**config.mk**
```make
export PLATFORM = asap7
export DESIGN_NAME = fp_norm_round
export DESIGN_NICKNAME = d
export VERILOG_FILES = /design/src/rtl/fp_norm_round.sv
export SDC_FILE = /design/constraint.sdc
export NUM_CORES = 1
export LEC_CHECK = 0
export BUFFER_PORTS_ARGS = -buffer_cell BUFx2_ASAP7_75t_R
export CORE_MARGIN = 1
export CORE_UTILIZATION = 60
export CORNER = BC
export DETAILED_ROUTE_END_ITERATION = 10
export PLACE_DENSITY = 0.91
export SLEW_MARGIN = 40
export SYNTH_ARGS = -nofsm -noshare
export SYNTH_HDL_FRONTEND = slang
export SYNTH_SLANG_ARGS = --single-unit
```
**constraint.sdc**
```tcl
# times in ps, capacitances in fF
create_clock -name clk -period 420 [get_ports clk]
set_clock_uncertainty 5 [all_clocks]
set_input_delay 21 -clock clk [delete_from_list [all_inputs] [get_ports clk]]
set_output_delay 21 -clock clk [all_outputs]
set_load 2 [all_outputs]
```
**src/rtl/fp_norm_round.sv**
```systemverilog
// fp_norm_round: two-stage normalise (S1) and round-to-nearest-even/pack (S2) for a single-precision adder.
// Optional macro FP_NR_FLAGS_EN adds out_flags = {overflow, underflow, inexact}.
module fp_norm_round (
    input  logic        clk,
    input  logic        rst,
    input  logic        in_valid,
    output logic        in_ready,
    input  logic [27:0] in_sum,
    input  logic [7:0]  in_exp,
    input  logic        in_sign,
    input  logic        in_sub,
    output logic        out_valid,
    input  logic        out_ready,
    output logic [31:0] out_result
`ifdef FP_NR_FLAGS_EN
    ,
    output logic [2:0]  out_flags
`endif
);
    logic        v1_q, v2_q, adv1, adv2, carry;
    logic [4:0]  lz;
    logic [26:0] sh;
    logic        sign_d, zero_d, uf_d, g_d, r_d, s_d;
    logic        sign_q, zero_q, uf_q, g_q, r_q, s_q;
    logic [8:0]  exp_d, exp_q, exp_f;
    logic [23:0] man_d, man_q;
    logic [24:0] sum_m;
    logic        rnd, ovf;
    logic [31:0] res_d, res_q;
`ifdef FP_NR_FLAGS_EN
    logic [2:0]  flags_d, flags_q;
    assign out_flags = flags_q;
`endif

    assign adv2       = !v2_q || out_ready;
    assign adv1       = !v1_q || adv2;
    assign in_ready   = adv1;
    assign out_valid  = v2_q;
    assign out_result = res_q;

    // S1: carry-out shifts right one place, otherwise left-justify on the leading one
    always_comb begin
        lz = 5'd27;
        for (int i = 0; i < 27; i++) if (in_sum[i]) lz = 5'(26 - i);
        carry  = !in_sub && in_sum[27];
        sh     = in_sum[26:0] << lz;
        zero_d = !carry && in_sum[26:0] == '0;
        uf_d   = !carry && !zero_d && in_exp <= {3'b0, lz};
        sign_d = in_sign && !(zero_d && in_sub);
        exp_d  = carry ? {1'b0, in_exp} + 9'd1 : {1'b0, in_exp} - {4'b0, lz};
        man_d  = carry ? in_sum[27:4] : sh[26:3];
        g_d    = carry ? in_sum[3] : sh[2];
        r_d    = carry ? in_sum[2] : sh[1];
        s_d    = carry ? |in_sum[1:0] : sh[0];
    end

    // S2: a rounding carry leaves the fraction at zero and bumps the exponent
    always_comb begin
        rnd   = g_q && (r_q || s_q || man_q[0]);
        sum_m = {1'b0, man_q} + 25'(rnd);
        exp_f = exp_q + 9'(sum_m[24]);
        ovf   = !zero_q && !uf_q && exp_f >= 9'd255;
        res_d = (zero_q || uf_q) ? {sign_q, 31'b0}
              : ovf ? {sign_q, 8'hFF, 23'b0}
              : {sign_q, exp_f[7:0], sum_m[22:0]};
`ifdef FP_NR_FLAGS_EN
        flags_d = {ovf, uf_q, g_q || r_q || s_q || uf_q || ovf};
`endif
    end

    always_ff @(posedge clk) begin
        if (rst) begin
            v1_q  <= 1'b0;
            v2_q  <= 1'b0;
            res_q <= '0;
`ifdef FP_NR_FLAGS_EN
            flags_q <= '0;
`endif
        end else begin
            if (adv1) v1_q <= in_valid;
            if (adv2) v2_q <= v1_q;
            if (adv2 && v1_q) res_q <= res_d;
`ifdef FP_NR_FLAGS_EN
            if (adv2 && v1_q) flags_q <= flags_d;
`endif
        end
    end

    always_ff @(posedge clk) begin
        if (adv1 && in_valid) begin
            sign_q <= sign_d;
            zero_q <= zero_d;
            uf_q   <= uf_d;
            exp_q  <= exp_d;
            man_q  <= man_d;
            g_q    <= g_d;
            r_q    <= r_d;
            s_q    <= s_d;
        end
    end
endmodule

```
* Yosys cells after proc, flatten, opt, wreduce, memory -nomap -nowiden
Index checks and enable logic that the tools add are counted.
** Operators by class
- Add/sub/neg operators :: 4
- Order comparisons :: 2
- Shift operators :: 1
- Muxes and demuxes :: 34
- Reductions and logical operators :: 26
** Operator list (count)
- $mux W5 :: 26
- $mux W31 :: 2
- $logic_not A27 Y1 :: 1
- $shl A27 B5 Y27 :: 1
- $add A24 B1 Y25 :: 1
- $mux W24 :: 1
- $logic_and A1 B1 Y1 :: 11
- $add A8 B1 Y9 const B :: 1
- $add A9 B1 Y9 :: 1
- $ge A9 B8 Y1 const B :: 1
- $mux W9 :: 1
- $sub A8 B5 Y9 :: 1
- $le A8 B5 Y1 :: 1
- $logic_not A1 Y1 :: 8
- $logic_or A1 B1 Y1 :: 5
- $mux W1 :: 4
- $reduce_or A2 Y1 :: 1
** Word-level totals
- Flip-flop bits (word level) :: 73
- Bits of input ports :: 42
- Output and inout bits :: 34

* Longest topological paths before layout
Gate-level depths: netlist (run 1).
- Word-level depth :: 29
- Gate-level depth with buffers :: 17
- Gate-level depth less buffers :: 14

* Worst setup path before layout (run 1)
OpenSTA, ideal clock, no wires.
- Path type :: input port to flip-flop
- Start :: input port in_sum[15]
- End :: register exp_q[4]
- Library setup time :: 15.1 ps
- Data arrival time :: 361.0 ps
- Required time :: 399.9 ps
- Path slack :: 38.9 ps
- Stages on the path :: 17
- Path buffers :: 4
- Cell sequence :: BUFx2 > OR4x1 > OR3x1 > AO21x1 > AO22x1 > INVx1 > BUFx2 > BUFx2 > BUFx2 > FAx1 > INVx1 > AO21x1 > MAJx2 > XNOR2x2 > AO21x1 > XNOR2x2 > OA21x2
** On the way
- Cells in the longest elaborated chain, start to end :: 14
** Ends and longest elaborated chain
- start: declaration :: RTL line 8 : input logic [27:0] in_sum,
- $mux W5 (12 in a row) :: RTL line 44 : for (int i = 0; i < 27; i++) if (in_sum[i]) lz = 5'(26 - i);
- $sub A8 B5 Y9 :: RTL line 50 : exp_d = carry ? {1'b0, in_exp} + 9'd1 : {1'b0, in_exp} - {4'b0, lz};
- $mux W9 :: RTL line 50
- end signal: assignment :: RTL line 94 : exp_q <= exp_d;
- end: declaration :: RTL line 25 : logic [8:0] exp_d, exp_q, exp_f;
Every way passes these cells.
A chain may end at the register's enable or synchronous reset.

* Worst setup path in the final report (run 1)
- Start :: register man_q[1]
- End :: register res_q[11], in the netlist out_result[11]
** On the way
- Cells in the longest elaborated chain, start to end :: 6
** Ends and longest elaborated chain
- start: declaration :: RTL line 26 : logic [23:0] man_d, man_q;
- start signal: assignment :: RTL line 95 : man_q <= man_d;
- $add A24 B1 Y25 * :: RTL line 60 : sum_m = {1'b0, man_q} + 25'(rnd);
- $add A9 B1 Y9 :: RTL line 61 : exp_f = exp_q + 9'(sum_m[24]);
- $ge A9 B8 Y1 :: RTL line 62 : ovf = !zero_q && !uf_q && exp_f >= 9'd255;
- $logic_and A1 B1 Y1 :: RTL line 62
- $mux W31 * :: RTL line 64 : : ovf ? {sign_q, 8'hFF, 23'b0}
- $mux W31 * :: RTL line 63 : res_d = (zero_q || uf_q) ? {sign_q, 31'b0}
- end signal: assignment :: RTL line 82 : if (adv2 && v1_q) res_q <= res_d;
- end: declaration :: RTL line 29 : logic [31:0] res_d, res_q;
Mark *: on every way between the ends. The rest lies on a longest branch, timed or not.

==> flow_metrics.tcl, run 1 <==
set metrics [dict create \
    status "finished, final reports clean" \
    worst_slew_pin_slew_ps 151.3 \
    slew-limit-headroom_pct 52.73 \
    drcViolationCount 0 \
    rows 45 \
    drive_gt1_share_pct 41.28 \
    fin_nets 852 \
    ir_drop_v 0.002346 \
    ys_async_sr_fraction_pct 0 \
    coreArea_um2 148.9 \
    synth_warnings 1 \
    die_area_um2 204.1 \
    die_w_um 14.29 \
    critPathMaxFanout 23 \
    avgRoutedWirePerCell_um 2.084 \
    synthTopCellsByCount "82 x INVx1, 73 x DFFHQNx1, 56 x AO21x1, 56 x BUFx2, 46 x OA21x2" \
    clock_path_buffers 2 \
    clk_pin_slew_ps 17 \
    p_per_area_nw_per_um2 8039 \
    synth_cell_types 41 \
    startpoint_type "flip-flop" \
    wl_um 1884 \
    numPortBuffers 75 \
    synth_seq_cells 73 \
    syn_avg_cell_area_um2 0.1186 \
    grt_pass1_wl_um 2995 \
    grt_pass1_vias 6256 \
    worst_slack_ps 26.70 \
    maxCapViolCount 0 \
    cts.htree.levels 3 \
    cts_tree "built" \
    firstDrtPassIters 4 \
    grt_max_degree 34 \
    vias 7305 \
    fin_area_um2 97.60 \
    rsz0062_at_grt "false" \
    yosys.area.top_type_share_pct 23.50 \
    gp_congestion 0.6950 \
    synth.area.top_cells "DFFHQNx1 23%, AO21x1 5.4%, OA211x2 5.4%, OA21x2 5.2%, BUFx2 4.5%" \
    fmax_mhz 2543 \
    fillers 747 \
    period_share_pct 93.64 \
    hold_class "in2reg" \
    reg2regPathDepth 10 \
    yosysTopAreaCell "DFFHQNx1" \
    cp-end-kind "flip-flop" \
    ys_seq_area_share_pct 23.50 \
    syn_nets 807 \
    p_leak_nw 60.41 \
    setup_violations 0 \
    holdPathStages 3 \
    synth_area_um2 90.60 \
    pre_cts_ws_ps 27.14 \
    syn_inst 764 \
    n_antenna_cell 0 \
    synth.most_common_cell "INVx1" \
    crit_arrival_ps 425 \
    fin_util_pct 65.53 \
    synthToLayoutAreaGrowth_pct 7.725 \
    grtUsageTotal_pct 10.92 \
    synthFlopType "DFFHQNx1" \
    finalHoldViolCount 0 \
    hpwl_um 1465 \
    cts_inserted_buffers 9 \
    cts-root-buf "BUFx4" \
    ioPinCount 76 \
    die_h_um 14.29 \
    clkSinkCount 73 \
    dpl_cell_area_um2 95.22 \
    initial_core_util_pct 60.83 \
    vias_per_cell 8.081 \
    drtIter0Drc 293 \
    required_ps 452 \
    slew_viol_final 0 \
    fin_crit_ps 393.3 \
    whs_ps 2.197 \
    grt-ovfl-total 0 \
    postRouteAntennaNets 0 \
    clk_latency_ps 46 \
    finalSetupTns_ps 0 \
    path_class "reg2reg" \
]
## worst paths after layout
kind	slack (ps)	endpoint	startpoint
min reg2reg	36	man_q[14]	man_q[14]
max	27	out_result[11]	man_q[1]
max reg2reg	27	out_result[11]	man_q[1]
min	2	exp_q[6]	in_exp[6]
## power breakdown
part | switching (mW) | leakage (nW) | internal, mW
logic | 0.133 | 47.7 | 0.143
registers | 0.0296 | 11.4 | 0.300
clock network | 0.0872 | 1.31 | 0.0913
## cells in the final DEF, fill, tap and decap left out, types with 3 or more instances in the layout
master and instances:
OA211x2 42, OAI21x1 22, OA22x2 3, AOI211x1 8, DFFHQNx1 73, AOI21x1 20
AO22x1 11, AO22x2 20, BUFx3 5, BUFx4f 3, AO211x2 7, XNOR2x2 21
NAND2x1 29, AND2x2 37, AO21x1 56, XOR2x2 12, OR5x1 9, AO221x1 26
AOI22x1 4, OR4x1 19, OR3x1 37, OR2x2 29, INVx1 82, AND3x1 37
BUFx4 9, BUFx6f 3, MAJx2 3, OA21x2 46, NOR2x1 27, BUFx2 86
AO32x1 8
## layout make-up
class                      count  area, um^2  share of cell area [%]
multi-input combinational    551       61.38                   62.89
sequential                    73       21.29                   21.81
timing repair buffer          92       6.998                   7.171
inverter                      82       3.587                   3.675
tap                           90       2.624                   2.689
clock buffer                  15       1.648                   1.688
clock inverter                 1     0.07290                 0.07469
## worst max-delay path: stages (launching register included)
cell and delay, ps:
DFFHQNx1 49, OR5x1 45, OR4x1 40, OR4x1 37, OR5x1 45, OR3x2 35
NOR3x1 11, AO21x1 13, AO21x2 19, AND5x2 52, AO32x1 25
## sequential cells by signal (all words and copies together) (netlist names)
name and cells:
g_q 1, v1_q 1, exp_q 9, s_q 1
out_valid 1, zero_q 1, out_result 32, sign_q 1
r_q 1, man_q 24, uf_q 1
## kinds of logic (layout without fill, tap and decap cells)
kind of cell / Yosys count / in the layout / synth area share (%)
buffers and inverters: 140 / 190 / 8.754
and+or+nand+nor: 232 / 232 / 23.50
AOI/OAI and AO/OA: 282 / 282 / 37.75
xor gates and xnor gates: 33 / 33 / 5.842
DFF: 73 / 73 / 23.50
adders and majority gates: 4 / 4 / 0.6598
## routing by layer
layer	wire length (um)	GRT usage, %
M5	68	3.846
M3	867	20.39
M4	282	2.256
M6	0	0
M7	0	0
M2	666	26.65
## through the flow
stage | total power [mW] | cells
floorplan | 0.5713 | 764
global placement | 0.6076 | 879
detailed placement | 0.6111 | 879
CTS | 0.7832 | 903
global route | 0.8039 | 904
finish | 0.7846 | 904
## what timing repair did
action,in CTS,in global routing
hold buffers,8,1
endpoints found under the hold margin,13,1
resized for setup,0,0
setup buffers,0,0
No activity file was read; power rests on OpenSTA's default activity.
==> run 2, diff against run 1 <==
--- a/config.mk
+++ b/config.mk
@@ -5,12 +5,13 @@
 export SDC_FILE = /design/constraint.sdc
 export NUM_CORES = 1
 export LEC_CHECK = 0
+export ABC_AREA = 1
 export BUFFER_PORTS_ARGS = -buffer_cell BUFx2_ASAP7_75t_R
-export CORE_MARGIN = 1
+export CAP_MARGIN = 0
 export CORE_UTILIZATION = 60
 export CORNER = BC
 export DETAILED_ROUTE_END_ITERATION = 10
-export PLACE_DENSITY = 0.91
+export PLACE_DENSITY = 0.9
 export SLEW_MARGIN = 40
 export SYNTH_ARGS = -nofsm -noshare
 export SYNTH_HDL_FRONTEND = slang
==> flow_metrics.tcl, run 2 <==
set metrics [dict create \
    worstReg2RegStart "man_q[0]" \
    drtIter0Drc 204 \
    die_h_um 15.17 \
    wl_um 2121 \
    critPathMaxStageDelay_ps 44 \
    setup_violations 0 \
    yosysTopAreaCell "DFFHQNx1" \
    power_uw 841.2 \
    dpl_cell_area_um2 110.3 \
    hold_class "in2reg" \
    worstHoldEndpoint "exp_q[1]" \
    cts.htree.levels 3 \
    status "finished, final reports clean" \
    required_ps 449 \
    holdPathStages 4 \
    die_w_um 15.17 \
    syn_inst 941 \
    layout_commonest_cell "INVx1" \
    cts_resized 0 \
    syn_avg_cell_area_um2 0.1106 \
    avgRoutedWirePerCell_um 1.906 \
    vias_per_cell 7.200 \
    syn_nets 984 \
    fin_nets 1055 \
    coreArea_um2 170.1 \
    slew-limit-headroom_pct 53.29 \
    vias 8014 \
    r2r_end "out_result[17]" \
    rows 48 \
    synth_cell_types 37 \
    crit_arrival_ps 439 \
    ys_seq_area_share_pct 20.45 \
    critPathSlowestCell "DFFHQNx1" \
    synthToLayoutAreaGrowth_pct 9.188 \
    most-common-layout-cells "139 x INVx1, 123 x AOI21x1, 114 x OAI21x1" \
    drive_gt1_share_pct 20.45 \
    die_area_um2 230.2 \
    ioPinCount 76 \
    cts-root-buf "BUFx4" \
    hp-start "in_exp[1]" \
    synthFlopType "DFFHQNx1" \
    synthTopCellsByCount "140 x INVx1, 123 x AOI21x1, 114 x OAI21x1" \
    yosys.area.top_type_share_pct 20.45 \
    numPortBuffers 75 \
    r2r_slack_ps 9 \
    fmax_mhz 2436 \
    maxCapViolCount 0 \
    synth_seq_cells 73 \
    clock_path_buffers 2 \
    clk_latency_ps 48 \
    period_share_pct 97.75 \
    firstDrtPassIters 4 \
    grt-ovfl-total 0 \
    crit_chain "OR4x2, NOR2x2, AND2x4, NAND2x2, NOR2x2, NAND2x2, NOR2x2, NAND2x2, NOR2x2, NAND2x2, OR3x2, NOR3x2, NAND2x2, NOR2x2, NAND3x2, BUFx3, NAND3x2, BUFx3, NAND3x1, AOI21x1" \
    postRouteAntennaNets 0 \
    grt_pass1_vias 7132 \
    drcViolationCount 0 \
    ir_drop_v 0.002526 \
    cts_tree "built" \
    cp-end-kind "flip-flop" \
    n_antenna_cell 0 \
    clk_pin_slew_ps 19 \
    hpwl_um 1702 \
    ys_async_sr_fraction_pct 0 \
    grt_max_degree 42 \
    critPathMaxFanout 16 \
    finalSetupTns_ps 0 \
    fin_crit_ps 410.6 \
    p_leak_nw 67.31 \
    initial_core_util_pct 61.21 \
    cts_inserted_buffers 9 \
    largest_reg_flops 32 \
    clkSinkCount 73 \
    gp_congestion 0.6159 \
    startpoint_type "flip-flop" \
    worst_slew_pin_slew_ps 149.5 \
    fin_area_um2 113.7 \
    wl_m2_um 775 \
    slew_viol_final 0 \
    grtUsageTotal_pct 11.25 \
    m3_length_um 1048 \
    grt_pass1_wl_um 3398 \
    synth_warnings 1 \
    rsz0062_at_grt "false" \
    reg2regPathDepth 20 \
    p_per_area_nw_per_um2 7402 \
    fillers 853 \
    finalHoldViolCount 0 \
    synth.area.top_cells "DFFHQNx1 20%, AOI21x1 14%, OAI21x1 13%, NAND2x1 9.1%, NOR2x1 6.8%" \
    path_class "reg2reg" \
    synth.most_common_cell "INVx1" \
    wl_m4_um 258 \
    synth_area_um2 104.1 \
]
==> run 2: cell count changes after synthesis, moves of 26 or more <==
cell     delta
NAND3x1    +32
INVx1      +58
OR3x1      -34
AOI21x1   +103
OA211x2    -38
NAND2x1    +79
AO221x1    -26
NOR2x1     +54
OAI21x1    +92
OA21x2     -27
==> run 2: worst max path at each step <==
stage	cells after the start	slack [ps]	start	to
floorplan	20	19	man_q[1]	out_result[13]
global placement	20	12	man_q[2]	out_result[13]
detailed placement	20	4	man_q[2]	out_result[20]
CTS	20	3	man_q[2]	out_result[16]
global route	20	0.7	man_q[0]	out_result[17]
finish	20	9	man_q[0]	out_result[17]
==> run 2: per-stage QoR <==
step | util (%) | setup WS (ps) | std cells | hold WS [ps]
2_1_floorplan | - | 19.06 | 941 | 23.73
3_3_place_gp | 64.84 | 12.28 | 1080 | 30.98
3_5_place_dp | 64.85 | 3.953 | 1080 | 31.88
4_1_cts | 66.30 | 2.900 | 1103 | 0.006758
5_1_grt | 66.83 | 0.6631 | 1113 | 0.03464
6_report | 66.83 | 9.443 | 1113 | 0.5185
==> run 2: cells by family (layout without fill, tap and decap cells) <==
family / after synthesis / count (layout) / share of synthesized area [%]
AOI/OAI and AO/OA: 347 / 347 / 36.74
and+or+nand+nor: 315 / 315 / 30.84
buffers and inverters: 191 / 267 / 9.637
DFF: 73 / 73 / 20.45
xor gates and xnor gates: 13 / 13 / 2.003
adders and majority gates: 2 / 2 / 0.3222
==> run 2: power by group <==
part	total (mW)	leakage, nW	switching (mW)	internal, mW
sequential	0.322	11.5	0.0245	0.297
combinational	0.318	54.2	0.194	0.123
clock	0.202	1.60	0.0937	0.108
==> run 2: area by class of cell <==
class | instances | area [um^2] | share of cell area [%]
multi-input cells | 677 | 72.77 | 64.03
well taps | 96 | 2.799 | 2.463
clock buffers | 13 | 1.735 | 1.527
inverters | 141 | 6.211 | 5.465
flip-flops and latches | 73 | 21.29 | 18.73
clock inverters | 3 | 0.2187 | 0.1924
repair buffers | 110 | 8.631 | 7.595
==> run 2: critical path, delay by kind of cell (launching register included) <==
family                 cells  cell delay (ps)
buffers and inverters      2               52
AOI/OAI and AO/OA          1               10
DFF                        1               44
and+or+nand+nor           17              270
==> run 2: routing by layer <==
metal  vias up  share of wire (%)  GRT usage [%]
M1        3240                  -              -
M2        4221                 37          26.71
M3         506                 49          22.82
M4          47                 12          2.605
M5           0                1.8          2.298
M6           0                  0              0
M7           -                  0              0
==> run 2: what timing repair did <==
item | CTS | global route
hold endpoints to repair | 5 | 2
setup buffers | 0 | 8
hold buffers | 7 | 2
setup endpoints to repair | 0 | 31
==> run 3, diff against run 2 <==
--- a/config.mk
+++ b/config.mk
@@ -11,6 +11,7 @@
 export CORE_UTILIZATION = 60
 export CORNER = BC
 export DETAILED_ROUTE_END_ITERATION = 10
+export HOLD_SLACK_MARGIN = 10.0
 export PLACE_DENSITY = 0.9
 export SLEW_MARGIN = 40
 export SYNTH_ARGS = -nofsm -noshare
==> constraint.sdc (replaced) <==
# times in ps, capacitances in fF
create_clock -name clk -period 420 [get_ports clk]
set_clock_uncertainty 5 [all_clocks]
set_input_delay 21 -clock clk [delete_from_list [all_inputs] [get_ports clk]]
set_output_delay 21 -clock clk [all_outputs]
set_load 10 [all_outputs]
==> flow_metrics.tcl, run 3 (same netlist as run 2, synthesis figures left out) <==
set metrics [dict create \
    worst_slew_pin_slew_ps 149.6 \
    setup_violations 0 \
    die_h_um 15.17 \
    cts-root-buf "BUFx4" \
    fin_crit_ps 409.6 \
    grt_pass1_vias 7294 \
    vias_per_cell 7.149 \
    finalHoldViolCount 0 \
    synthToLayoutAreaGrowth_pct 11.15 \
    postRouteAntennaNets 0 \
    wl_um 2165 \
    hpwl_um 1702 \
    status "finished, final reports clean" \
    vias 8157 \
    fin_nets 1083 \
    finalSetupTns_ps 0 \
    n_antenna_cell 0 \
    cts_inserted_buffers 9 \
    m3_length_um 1077 \
    grt_pass1_wl_um 3465 \
    cts_tree "built" \
    clk_pin_slew_ps 17 \
    path_class "reg2reg" \
    wl_m4_um 254 \
    power_uw 864.5 \
    slew_viol_final 0 \
    grt_max_degree 42 \
    critPathMaxFanout 16 \
    maxCapViolCount 0 \
    wl_m2_um 785 \
    critPathMaxStageDelay_ps 44 \
    numPortBuffers 75 \
    rsz0062_at_grt "false" \
    die_area_um2 230.2 \
    p_per_area_nw_per_um2 7473 \
    period_share_pct 97.52 \
    clock_path_buffers 2 \
    slew-limit-headroom_pct 53.25 \
    most-common-layout-cells "139 x INVx1, 123 x AOI21x1, 114 x OAI21x1" \
    clkSinkCount 73 \
    critPathSlowestCell "DFFHQNx1" \
    clk_latency_ps 48 \
    p_leak_nw 68.53 \
    crit_chain "OR4x2, NOR2x2, AND2x4, NAND2x2, NOR2x2, NAND2x2, NOR2x2, NAND2x2, NOR2x2, NAND2x2, OR3x2, NOR3x2, NAND2x2, NOR2x2, NAND3x2, BUFx3, NAND3x2, BUFx3, NAND3x1, AOI21x1" \
    layout_commonest_cell "INVx1" \
    largest_reg_flops 32 \
    cts.htree.levels 3 \
    drive_gt1_share_pct 22.58 \
    firstDrtPassIters 4 \
    dpl_cell_area_um2 110.3 \
    cts_resized 0 \
    initial_core_util_pct 61.21 \
    cp-end-kind "flip-flop" \
    grt-ovfl-total 0 \
    fmax_mhz 2442 \
    avgRoutedWirePerCell_um 1.897 \
    drcViolationCount 0 \
    grtUsageTotal_pct 11.49 \
    rows 48 \
    die_w_um 15.17 \
    fin_area_um2 115.7 \
    crit_arrival_ps 438 \
    drtIter0Drc 211 \
    required_ps 449 \
    startpoint_type "flip-flop" \
    ioPinCount 76 \
    gp_congestion 0.6159 \
    hold_class "in2reg" \
    coreArea_um2 170.1 \
    ir_drop_v 0.002558 \
]
run 3: cell count changes in the layout (fill, tap and decap cells not counted), sizes merged:
cell | previous run | this run
BUF | 123 | 151
run 3: stage by stage:
step | hold slack, ps | instances | util [%] | setup slack, ps
floorplan | 23.73 | 941 | - | 19.06
global route | 10.30 | 1141 | 68.03 | 0.7027
finish | 12.14 | 1141 | 68.03 | 10.43
detailed placement | 31.88 | 1080 | 64.85 | 3.953
global placement | 30.98 | 1080 | 64.84 | 12.28
CTS | 10.44 | 1132 | 67.54 | 2.900
run 3: timing repair:
action                                  4_1_cts  5_1_grt
hold buffers                                 36        1
setup buffers                                 0        8
endpoints found under the hold margin        34        1
endpoints found under the setup margin        0       31
run 3: routing by layer:
metal / vias up / global-route usage, % / share of wire (%)
M1: 3296 / - / -
M2: 4307 / 26.91 / 36
M3: 502 / 23.41 / 50
M4: 52 / 2.570 / 12
M5: 0 / 2.693 / 2.2
M6: 0 / 0 / 0
M7: - / 0 / 0
run 3: cell type report:
class / count / area [um^2]
Inverter: 141 / 6.211
Fill cell: 842 / 54.37
Clock inverter: 3 / 0.2187
Sequential cell: 73 / 21.29
Tap cell: 96 / 2.799
Clock buffer: 13 / 1.735
Multi-Input combinational cell: 677 / 72.77
Timing Repair Buffer: 138 / 10.67
run 3: where the power goes:
part	leakage (nW)	total [mW]	switching, mW	internal [mW]
Clock	1.60	0.202	0.0936	0.108
Combinational	55.4	0.341	0.213	0.128
Sequential	11.5	0.322	0.0245	0.297
run 3: worst max-delay path, delay by kind of cell, from the launching register on:
family / cells / cell delay, ps
compound gates: 1 / 10
buf+inv: 2 / 51
flops: 1 / 44
simple gates: 17 / 270
run 3: final timing paths:
kind / from / end / slack (ps) / cells after the start
setup / recovery: man_q[0] / out_result[17] / 10 / 20
hold / removal: in_sum[10] / man_q[6] / 12 / 5
setup reg to reg: man_q[0] / out_result[17] / 10 / 20
hold reg to reg: out_result[31] / out_result[31] / 32 / 1
